<file path="config.mk">
export PLATFORM = asap7
export DESIGN_NAME = bounce_generator
export DESIGN_NICKNAME = d
export VERILOG_FILES = /design/src/rtl/bounce_generator.sv
export SDC_FILE = /design/constraint.sdc
export NUM_CORES = 1
export LEC_CHECK = 0
export BUFFER_PORTS_ARGS = -buffer_cell BUFx2_ASAP7_75t_R
export CAP_MARGIN = 20
export CORE_MARGIN = 2
export CORE_UTILIZATION = 30
export CORNER = BC
export CTS_CLUSTER_DIAMETER = 8
export DETAILED_ROUTE_END_ITERATION = 12
export PLACE_DENSITY = 0.44
export SYNTH_ARGS = -nofsm -noshare
export SYNTH_HDL_FRONTEND = slang
export SYNTH_SLANG_ARGS = --single-unit
export TNS_END_PERCENT = 100
</file>
<file path="constraint.sdc">
# times in ps, capacitances in fF
create_clock -name ck -period 158 [get_ports ck]
set_input_delay 15.8 -clock ck [delete_from_list [all_inputs] [get_ports ck]]
set_output_delay 15.8 -clock ck [all_outputs]
set_load 1 [all_outputs]
</file>
<file path="src/rtl/bounce_generator.sv">
// Mechanical-contact emulator: every accepted edge of x opens a window in which z
// carries LFSR noise, after which z settles to the new level.
module bounce_generator #(
  parameter int          bounce_len = 8,
  parameter logic [15:0] seed       = 16'hACE1
) (
  input  logic ck,
  input  logic rst_n,
  input  logic x,
  input  logic en,
  output logic z,
  output logic busy
);

  localparam int          CW       = (bounce_len < 1) ? 1 : $clog2(bounce_len + 1);
  localparam logic [15:0] SEED_EFF = (seed == 16'h0000) ? 16'h0001 : seed;
  localparam logic [15:0] TAPS     = 16'hB400;
  localparam logic [CW-1:0] CNT_INIT = CW'((bounce_len > 0) ? bounce_len - 1 : 0);

  typedef enum logic {IDLE, BOUNCE} state_e;

  state_e        state_q, state_d;
  logic          target_q, target_d;
  logic [CW-1:0] cnt_q, cnt_d;
  logic          z_q, z_d;
  logic          busy_q, busy_d;
  logic [15:0]   lfsr_q, lfsr_d;
  logic          r;

  assign r    = lfsr_q[0];
  assign z    = z_q;
  assign busy = busy_q;

  always_ff @(posedge ck or negedge rst_n) begin
    if (!rst_n) begin
      state_q  <= IDLE;
      target_q <= 1'b0;
      cnt_q    <= '0;
      z_q      <= 1'b0;
      busy_q   <= 1'b0;
      lfsr_q   <= SEED_EFF;
    end else begin
      state_q  <= state_d;
      target_q <= target_d;
      cnt_q    <= cnt_d;
      z_q      <= z_d;
      busy_q   <= busy_d;
      lfsr_q   <= lfsr_d;
    end
  end

  always_comb begin
    state_d  = state_q;
    target_d = target_q;
    cnt_d    = cnt_q;
    z_d      = z_q;
    busy_d   = busy_q;
    // Galois right shift; free-running so the pattern depends only on time since reset
    lfsr_d   = {1'b0, lfsr_q[15:1]} ^ (lfsr_q[0] ? TAPS : 16'h0000);
    case (state_q)
      IDLE: begin
        if (x != target_q) begin
          target_d = x;
          if (!en || bounce_len == 0) begin
            z_d = x;
          end else begin
            cnt_d   = CNT_INIT;
            z_d     = r;
            busy_d  = 1'b1;
            state_d = BOUNCE;
          end
        end else begin
          z_d = target_q;
        end
      end
      BOUNCE: begin
        // en is deliberately ignored here: a window always runs to completion
        if (x != target_q) begin
          target_d = x;
          cnt_d    = CNT_INIT;
          z_d      = r;
        end else if (cnt_q != '0) begin
          cnt_d = cnt_q - 1'b1;
          z_d   = r;
        end else begin
          z_d     = target_q;
          busy_d  = 1'b0;
          state_d = IDLE;
        end
      end
      default: state_d = IDLE;
    endcase
  end

endmodule

</file>
==> metrics.txt, run 1 <==
Primary FF master, synth DFFASRHQNx1; final sum of negative setup slack 0 ps; worst relative slew slack 0.732; total cell area at the placement stage 16.3 sq um; DRC violation count after routing 0; adder and majority cell fraction of the synthesized area 0; area share of the leading cell type in the synthesized netlist 0.672; antenna violation net count after detailed routing 0; overall die area 115 sq um; top cells by instance count after synthesis DFFASRHQNx1, INVx1, AO21x1; cell internal pwr 0.233 mW; area added between synthesis and finish 25.2%; global placer's final weighted congestion 0.496; post-synthesis compound-gate area fraction 0.0981; Warnings, synthesis 1; hold crit path type input port to async pin; max-slew violation count 0; final standard cell utilization of the core 0.394; clock latency on the worst-skew pair 36 ps; PwrDens 19800 nW/um^2; starting density of the core 0.314; xor and xnor area share after synthesis 0.0593; depth of the CTS H-tree 1; Final Routed Wirelength 179 um; setup slack after layout 11.0 ps; path type of the worst setup path flop to flop; leading post-synthesis cells by cell area DFFASRHQNx1, INVx1, XOR2x2; Clk network pwr share 0.359; post-synthesis instance area 13.5 sq um; pin count of the biggest net entering global routing 25; gr ovfl total 0; minimum period implied by the final worst setup slack 147 ps; final setup violation count 0; count of different cell masters after synthesis 21; core footprint 43.0 sq um; Worst Skew 3.33 ps; overall global routing resource usage 0.0217; maximum clock frequency 6800 MHz; Clock transition at path regs 28 ps; Pwr Total 0.336 mW; setup repair after global routing missed its margin false; startpoint type of the worst setup path flop; die width 10.7 um; number of antenna cells inserted 0; Non-Filler Cell Area, Final 16.9 sq um; CTS tree done; Chip Height 10.7 um; required time of the critical path 181 ps; average cell area after synthesis 0.176 sq um; switching part of the total 0.307; sequential cell area fraction in the yosys report 0.672; post-CTS setup-driven buffer insertion count 0; number of vias after detailed routing 737; average detailed-routed wire length per instance 1.11 um; status complete, no violations; proportion of layout cells with a drive suffix above 1 0.239; buffer levels on the longest clock path 2; first-pass GRT wire length 315 um; count of port buffers added during placement 5; count of state elements after synthesis 24; clock buffers created by TritonCTS 3; Switch Pwr 0.103 mW; half-perimeter wire length after placement 130 um; most instantiated library cell after synthesis DFFASRHQNx1; transition at the pin with the smallest max-transition slack 85.7 ps; via density per instance 4.58; number of optimization iterations in the first detailed-route pass 2; static leakage 6.80 nW; DRT iter0 DRCs 11; number of global-route vias before repair 714; max-cap violations 0; cell at the root of the clock tree BUFx2; post-route clock period utilization 0.930; area fraction in and, or, nand and nor cells after synthesis 0.0830; kind of end point of the critical path flop; number of cells produced by synthesis 77; final-layout fill cell count 225; Crit Path Max Fanout 5; minimum setup slack after placement 16.1 ps; Layout Nets 118; combinational family with the most area after synthesis compound AO/OA/AOI/OAI gates; library cell with the largest summed area after synthesis DFFASRHQNx1; async set-or-reset flop fraction in the synthesized netlist 1.00; sequential fraction of design power 0.494; Std-Cell Rows 24; number of primary I/O pins 6; IR Drop Worst-Case VDD 0.00378 V; count of clock tree sinks 24; count of endpoints failing hold in the final timing report 0; Combinational Power Share 0.148; data arrival at the endpoint of the critical path 170 ps
[worst max-delay path, stage by stage (launching register included)]
cell,delay [ps]
DFFASRHQNx1,56
AND4x2,35
OA21x2,18
OA21x2,15
AO21x1,11
[routing by layer]
layer / wire [um] / global-route usage / vias up
M7: 0 / 0 / -
M6: 0 / 0 / 0
M5: 4 / 0.00848 / 0
M4: 12 / 0.0107 / 7
M3: 88 / 0.0426 / 25
M2: 74 / 0.0439 / 429
M1: - / - / 276
[power groups by stage]
stage               clock network (mW)  logic, mW  registers (mW)
finish                           0.121     0.0495           0.166
global route                     0.129     0.0524           0.166
CTS                              0.125     0.0498           0.166
detailed placement                   0     0.0478           0.170
global placement                     0     0.0475           0.170
floorplan                            0     0.0357           0.169
[registers in the layout, summed over array words and instances (netlist names)]
name	count
lfsr_q	16
cnt_q	4
busy	1
state_q	1
target_q	1
z	1
[through the flow]
stage | hold slack [ps] | std cells
detailed placement | 22.0 | 153
global route | 0.380 | 161
finish | 0.367 | 161
global placement | 21.9 | 153
floorplan | -9.99 | 100
CTS | 0.691 | 161
[path summary, 6_finish.rpt]
path | endpoint | slack [ps] | startpoint | cells past startpoint
setup / recovery | z | 11 | cnt_q[0] | 4
hold / removal | lfsr_q[3] | 0.4 | rst_n | 2
setup reg to reg | z | 11 | cnt_q[0] | 4
hold reg to reg | lfsr_q[0] | 30 | lfsr_q[1] | 1
max in group asynchronous | lfsr_q[11] | 115 | rst_n | 2
min in group ck | target_q | 5 | x | 3
[final cells by class]
cell class | instances | area [sq um] | share of cell area
Multi-Input combinational cell | 29 | 3.25 | 0.192
Timing Repair Buffer | 11 | 0.831 | 0.0491
Clock buffer | 4 | 0.394 | 0.0232
Tap cell | 48 | 1.40 | 0.0826
Tie cell | 24 | 1.05 | 0.0620
Sequential cell | 24 | 9.10 | 0.537
Inverter | 21 | 0.919 | 0.0542
[what timing repair did]
action,in CTS,in global routing
hold buffers,4,0
gates resized for setup,0,0
endpoints found under the hold margin,18,0
[cell families (layout without fill, tap and decap cells)]
kind of cell / after synthesis / after routing
flip-flops: 24 / 24
buffers and inverters: 23 / 36
AO/OA/AOI/OAI: 13 / 13
AND/OR/NAND/NOR: 11 / 11
XOR/XNOR: 5 / 5
other: 1 / 24
[cell usage in the layout (no fill, tap or decap)]
cell / n
DFFASRHQNx1: 24
TIEHIx1: 24
INVx1: 21
BUFx2: 12
AO21x1: 6
XOR2x2: 4
OA21x2: 3
OAI21x1: 2
NAND2x1: 2
OR3x1: 2
BUFx3: 2
XNOR2x2: 1
NAND2x2: 1
AND4x2: 1
AND2x4: 1
AOI21x1: 1
AND2x2: 1
OR4x1: 1
AO221x1: 1
AND3x1: 1
NOR2x1: 1
BUFx8: 1
Note: power is estimated with default switching activity, not from simulation.
==> inputs of run 2 (changes only) <==
--- a/config.mk
+++ b/config.mk
@@ -12,7 +12,7 @@
 export CORNER = BC
 export CTS_CLUSTER_DIAMETER = 8
 export DETAILED_ROUTE_END_ITERATION = 12
-export PLACE_DENSITY = 0.44
+export PLACE_DENSITY = 0.58
 export SYNTH_ARGS = -nofsm -noshare
 export SYNTH_HDL_FRONTEND = slang
 export SYNTH_SLANG_ARGS = --single-unit
==> run 2 against run 1 <==
  * Via count shrank 1.2%
  * Maximum frequency up 0.81%
  * Non-clock buffer count rose by 1
  * Worst setup slack improved by 1.2 ps
  * Combinational power up 3%
  * Die area unchanged
  * Hold slack gained 4.2 ps
  * Count of clock-buffer cells in the layout down 1
  * Clock skew fell by 0.072 ps
  * Critical path depth stayed put
  * Register-to-register slack about the same
  * Critical path type unchanged
  * Global-route usage barely moved
==> metrics.txt, run 2 (synthesis results as in run 1) <==
number of global-route vias before repair 704 (was 714); final-layout fill cell count 215 (was 225); buffer levels on the longest clock path 2 (unchanged); post-route clock period utilization 0.923 (was 0.930); Clock transition at path regs 30 ps (was 28 ps); overall die area 115 sq um (unchanged); DRT iter0 DRCs 14 (was 11); worst hold margin 4.58 ps (was 0.367 ps); max FFs per register 16 (unchanged); transition at the pin with the smallest max-transition slack 55.8 ps (was 85.7 ps); depth of the CTS H-tree 1 (unchanged); die width 10.7 um (unchanged); Std-Cell Rows 24 (unchanged); data arrival at the endpoint of the critical path 170 ps (about the same); largest register by flop count lfsr_q (unchanged); IR Drop Worst-Case VDD 0.00336 V (was 0.00378 V); average detailed-routed wire length per instance 1.09 um (was 1.11 um); DRC violation count after routing 0 (unchanged); max-slew violation count 0 (unchanged); Chip Height 10.7 um (unchanged); biggest regs lfsr_q: 16 flops, cnt_q: 4 flops (unchanged); gr ovfl total 0 (unchanged); Layout Nets 119 (was 118); count of endpoints failing hold in the final timing report 0 (unchanged); path type of the worst setup path flop to flop (unchanged); number of antenna cells inserted 0 (unchanged); pin count of the biggest net entering global routing 15 (was 25); Worst Skew 3.26 ps (was 3.33 ps); clock latency on the worst-skew pair 37 ps (was 36 ps); clock buffers created by TritonCTS 3 (unchanged); hold crit path type input port to async pin (unchanged); count of port buffers added during placement 5 (unchanged); Final Routed Wirelength 176 um (was 179 um); number of vias after detailed routing 728 (was 737); antenna violation net count after detailed routing 0 (unchanged); proportion of layout cells with a drive suffix above 1 0.246 (was 0.239); overall global routing resource usage 0.0217 (about the same); final setup violation count 0 (unchanged); global placer's final weighted congestion 0.493 (was 0.496); kind of end point of the critical path flop (unchanged); maximum clock frequency 6860 MHz (was 6800 MHz); setup repair after global routing missed its margin false (unchanged); total cell area at the placement stage 16.2 sq um (was 16.3 sq um); static leakage 6.63 nW (was 6.80 nW); half-perimeter wire length after placement 124 um (was 130 um); starting density of the core 0.314 (unchanged); status complete, no violations (unchanged); number of optimization iterations in the first detailed-route pass 2 (unchanged); startpoint type of the worst setup path flop (unchanged); minimum setup slack after placement 16.1 ps (about the same); count of clock tree sinks 24 (unchanged); area added between synthesis and finish 24.9% (was 25.2%); final sum of negative setup slack 0 ps (unchanged); worst relative slew slack 0.825 (was 0.732); core footprint 43.0 sq um (unchanged); minimum period implied by the final worst setup slack 146 ps (was 147 ps); first-pass GRT wire length 309 um (was 315 um); setup slack after layout 12.2 ps (was 11.0 ps); Crit Path Max Fanout 4 (was 5); cell at the root of the clock tree BUFx2 (unchanged); leading cell types in the layout, fill and taps excluded DFFASRHQNx1, TIEHIx1, INVx1 (unchanged); PwrDens 18700 nW/um^2 (was 19800 nW/um^2); via density per instance 4.49 (was 4.58); number of primary I/O pins 6 (unchanged); max-cap violations 0 (unchanged); required time of the critical path 182 ps (was 181 ps); CTS tree done (unchanged); Non-Filler Cell Area, Final 16.9 sq um (about the same)
run 2: stage by stage:
stage,utilization,cells,power [mW]
4_1_cts,0.393,162,0.320
6_report,0.393,162,0.317
2_1_floorplan,-,100,0.204
5_1_grt,0.393,162,0.330
3_3_place_gp,0.376,152,0.217
3_5_place_dp,0.376,152,0.218
run 2: cell type report:
class	instances	area, sq um	share of cell area
repair buffers	12	0.889	0.0526
inverters	21	0.919	0.0544
clock buffers	3	0.219	0.0129
flip-flops and latches	24	9.10	0.538
clock inverters	1	0.0729	0.00431
tie cells	24	1.05	0.0621
multi-input cells	29	3.25	0.192
well taps	48	1.40	0.0828
run 2: timing repair:
item,in CTS,in global routing
hold buffers,6,0
resized for setup,0,0
setup buffers,0,0
hold endpoints to repair,23,0
run 2: layer usage:
metal / GRT usage / vias to the layer above / share of wire / routed length, um
M1: - / 278 / - / -
M2: 0.0438 / 418 / 0.40 / 70
M3: 0.0396 / 29 / 0.49 / 87
M4: 0.0179 / 3 / 0.091 / 16
M5: 0.00553 / 0 / 0.0057 / 1
M6: 0 / 0 / 0 / 0
M7: 0 / - / 0 / 0
run 2: path summary, 6_finish.rpt:
check                               start   endpoint  slack (ps)  depth (start not counted)
worst min register to register  lfsr_q[2]  lfsr_q[1]          32                          1
worst min-delay path                rst_n   cnt_q[1]           5                          3
min in group ck                         x   target_q           5                          3
worst max register to register   target_q   cnt_q[2]          12                          4
worst max-delay path             target_q   cnt_q[2]          12                          4
max in group asynchronous           rst_n   cnt_q[0]         104                          4
run 2: report_power, final:
| part | internal (mW) | leakage (nW) | switching (mW) | total [mW] |
|---|---|---|---|---|
| sequential | 0.155 | 2.54 | 0.0101 | 0.165 |
| combinational | 0.0237 | 3.90 | 0.0273 | 0.0510 |
| clock | 0.0297 | 0.179 | 0.0706 | 0.100 |
run 2: critical path: stages, from the launching register on:
cell and delay (ps):
DFFASRHQNx1 56, XOR2x2 27, AO21x1 19, NAND2x1 14, AO221x1 17
==> inputs of run 3 (changes only) <==
--- a/config.mk
+++ b/config.mk
@@ -5,6 +5,7 @@
 export SDC_FILE = /design/constraint.sdc
 export NUM_CORES = 1
 export LEC_CHECK = 0
+export ABC_AREA = 1
 export BUFFER_PORTS_ARGS = -buffer_cell BUFx2_ASAP7_75t_R
 export CAP_MARGIN = 20
 export CORE_MARGIN = 2
@@ -12,7 +13,7 @@
 export CORNER = BC
 export CTS_CLUSTER_DIAMETER = 8
 export DETAILED_ROUTE_END_ITERATION = 12
-export PLACE_DENSITY = 0.58
+export PLACE_DENSITY = 0.6
 export SYNTH_ARGS = -nofsm -noshare
 export SYNTH_HDL_FRONTEND = slang
 export SYNTH_SLANG_ARGS = --single-unit
==> constraint.sdc (replaced) <==
# times in ps, capacitances in fF
create_clock -name ck -period 120 [get_ports ck]
set_input_delay 12 -clock ck [delete_from_list [all_inputs] [get_ports ck]]
set_output_delay 12 -clock ck [all_outputs]
set_load 1 [all_outputs]
==> run 3 against run 2 <==
  * The flow now finishes with violations (setup timing)
  * Synthesized cell count up 12%
  * Count of clock-buffer cells in the layout up 1
  * Register-to-register slack worse by 35 ps
  * Combinational power rose to 4.2 times the previous value
  * Critical endpoint is now cnt_q[3]
  * Global-route usage up 0.071 points
  * Flip-flop and latch count unchanged
  * Critical path depth up 1
==> metrics.txt, run 3 <==
global placer's final weighted congestion 0.486 (was 0.493); minimum period implied by the final worst setup slack 143 ps (was 146 ps); average detailed-routed wire length per instance 1.10 um (was 1.09 um); worst relative slew slack 0.843 (was 0.825); static leakage 9.09 nW (was 6.63 nW); most instantiated library cell after synthesis DFFASRHQNx1 (unchanged); Final Routed Wirelength 203 um (was 176 um); async set-or-reset flop fraction in the synthesized netlist 1.00 (unchanged); IR Drop Worst-Case VDD 0.00746 V (was 0.00336 V); path type of the worst setup path flop to flop (unchanged); final-layout fill cell count 235 (was 215); filler-free cell count of the finished design 184 (was 162); Layout Nets 139 (was 119); setup slack after layout -22.8 ps (was 12.2 ps); gr ovfl total 0 (unchanged); buffer levels on the longest clock path 2 (unchanged); die width 11.0 um (was 10.7 um); violations in the final reports setup timing; max FFs per register 16 (unchanged); Non-Filler Cell Area, Final 19.2 sq um (was 16.9 sq um); Worst Skew 3.06 ps (was 3.26 ps); Chip Height 11.0 um (was 10.7 um); PwrDens 32200 nW/um^2 (was 18700 nW/um^2); sequential cell area fraction in the yosys report 0.623 (was 0.672); register area 9.10 sq um (unchanged); largest register by flop count lfsr_q (unchanged); core footprint 46.7 sq um (was 43.0 sq um); startpoint type of the worst setup path flop (unchanged); data arrival at the endpoint of the critical path 165 ps (was 170 ps); number of global-route vias before repair 781 (was 704); setup slack on the worst flop-to-flop path -23 ps (was 12 ps); status complete, but fails checks (was complete, no violations); total cell area at the placement stage 18.2 sq um (was 16.2 sq um); starting density of the core 0.313 (was 0.314); count of port buffers added during placement 5 (unchanged); top cells by instance count after synthesis DFFASRHQNx1, INVx1, OAI21x1 (was DFFASRHQNx1, INVx1, AO21x1); minimum setup slack after placement -23.8 ps (was 16.1 ps); biggest regs lfsr_q: 16 flops, cnt_q: 4 flops (unchanged); transition at the pin with the smallest max-transition slack 50.3 ps (was 55.8 ps); antenna violation net count after detailed routing 0 (unchanged); depth of the CTS H-tree 1 (unchanged); hold worst-path end target_q; number of optimization iterations in the first detailed-route pass 2 (unchanged); via density per instance 4.39 (was 4.49); leading post-synthesis cells by cell area DFFASRHQNx1, OAI21x1, INVx1 (was DFFASRHQNx1, INVx1, XOR2x2); Std-Cell Rows 25 (was 24); kind of end point of the critical path flop (unchanged); required time of the critical path 143 ps (was 182 ps); library cell with the largest summed area after synthesis DFFASRHQNx1 (unchanged); clock latency on the worst-skew pair 35 ps (was 37 ps); area added between synthesis and finish 31.4% (was 24.9%); Crit Path Max Fanout 4 (unchanged); endpoint of the most critical register-to-register path cnt_q[3] (was cnt_q[2]); max-cap violations 0 (unchanged); count of state elements after synthesis 24 (unchanged); first-pass GRT wire length 350 um (was 309 um); number of antenna cells inserted 0 (unchanged); Primary FF master, synth DFFASRHQNx1 (unchanged); proportion of layout cells with a drive suffix above 1 0.299 (was 0.246); number of vias after detailed routing 808 (was 728); maximum clock frequency 7000 MHz (was 6860 MHz); DRC violation count after routing 0 (unchanged); Clock transition at path regs 28 ps (was 30 ps); CTS tree done (unchanged); pin count of the biggest net entering global routing 17 (was 15); setup repair after global routing missed its margin true (was false); count of clock tree sinks 24 (unchanged); leading cell types in the layout, fill and taps excluded DFFASRHQNx1, TIEHIx1, INVx1 (unchanged); overall global routing resource usage 0.0224 (was 0.0217); final setup violation count 7 (was 0); count of endpoints failing hold in the final timing report 0 (unchanged); area occupied by multi-input gates 4.26 sq um (was 3.25 sq um); count of different cell masters after synthesis 20 (was 21); number of instances on the worst hold path 3; beginning of the worst hold path x; clock buffers created by TritonCTS 3 (unchanged); post-synthesis instance area 14.6 sq um (was 13.5 sq um); number of cells produced by synthesis 86 (was 77); Warnings, synthesis 1 (unchanged); overall die area 121 sq um (was 115 sq um); max-slew violation count 0 (unchanged); average cell area after synthesis 0.170 sq um (was 0.176 sq um); half-perimeter wire length after placement 151 um (was 124 um); number of primary I/O pins 6 (unchanged); cell at the root of the clock tree BUFx2 (unchanged); cells on worst reg2reg path 5 (was 4); DRT iter0 DRCs 11 (was 14); post-route clock period utilization 1.19 (was 0.923); reg-to-reg critical path startpoint target_q (unchanged); area share of the leading cell type in the synthesized netlist 0.623 (was 0.672); placed cell count 172 (was 152); hold crit path type input port to flop (was input port to async pin)
run 3: changes by cell type after synthesis, sizes merged, moves of 2 or more:
cell,before,now
NOR2,1,3
AO21,6,3
INV,21,23
XOR2,4,6
OA21,3,1
OAI21,2,9
NAND2,3,5
OR3,2,0
run 3: how the worst max path moves through the flow:
| stage | start | end | slack, ps |
|---|---|---|---|
| floorplan | target_q | cnt_q[3] | -18 |
| global placement | cnt_q[0] | cnt_q[0] | -21 |
| detailed placement | cnt_q[0] | cnt_q[0] | -24 |
| CTS | target_q | cnt_q[3] | -24 |
| global route | target_q | cnt_q[3] | -28 |
| finish | target_q | cnt_q[3] | -23 |
run 3: metal layers:
metal  vias to the layer above  wire length, um  global-route usage
M3                          22              105              0.0454
M7                           -                0                   0
M5                           0                8              0.0121
M6                           0                0                   0
M1                         321                -                   -
M2                         460               78              0.0437
M4                           5               10             0.00820
run 3: report_power, final:
group | internal (mW) | switching, mW
Combinational | 0.117 | 0.0982
Clock | 0.0716 | 0.0864
Sequential | 0.228 | 0.0177
run 3: cells by family (layout without fill, tap and decap cells):
family                    count (synthesis)  count (layout)  synth area share
other                                     1              24           0.00299
and+or+nand+nor                          13              13            0.0908
xor gates and xnor gates                  7               7            0.0778
DFF                                      24              24             0.623
AOI/OAI and AO/OA                        16              16             0.123
buffers and inverters                    25              50            0.0828
run 3: final cells by class:
| class | instances | share of cell area |
|---|---|---|
| sequential | 24 | 0.474 |
| timing repair buffer | 23 | 0.0979 |
| tap | 50 | 0.0759 |
| clock buffer | 4 | 0.0205 |
| tie | 24 | 0.0547 |
| multi-input combinational | 36 | 0.222 |
| inverter | 23 | 0.0554 |
run 3: critical path, stage by stage, from the launching register on:
cell,delay [ps]
DFFASRHQNx1,54
XOR2x1,28
OAI21x1,14
NAND2x2,18
INVx4,7
AOI21x1,8
run 3: stage by stage:
| stage | TNS (ps) | hold WS (ps) | utilization | power [mW] |
|---|---|---|---|---|
| 2_1_floorplan | -114 | -13.8 | - | 0.388 |
| 3_3_place_gp | -123 | 26.9 | 0.389 | 0.443 |
| 3_5_place_dp | -143 | 27.0 | 0.389 | 0.445 |
| 4_1_cts | -146 | 1.47 | 0.409 | 0.619 |
| 5_1_grt | -171 | 0.807 | 0.412 | 0.641 |
| 6_report | -142 | 3.00 | 0.412 | 0.619 |
run 3: repair_timing:
action,in CTS,in global routing
pin swaps,2,0
gates resized for setup,0,1
setup buffers,2,1
hold buffers,5,0
cloned,0,0
endpoints found under the setup margin,8,8
hold endpoints to repair,25,0
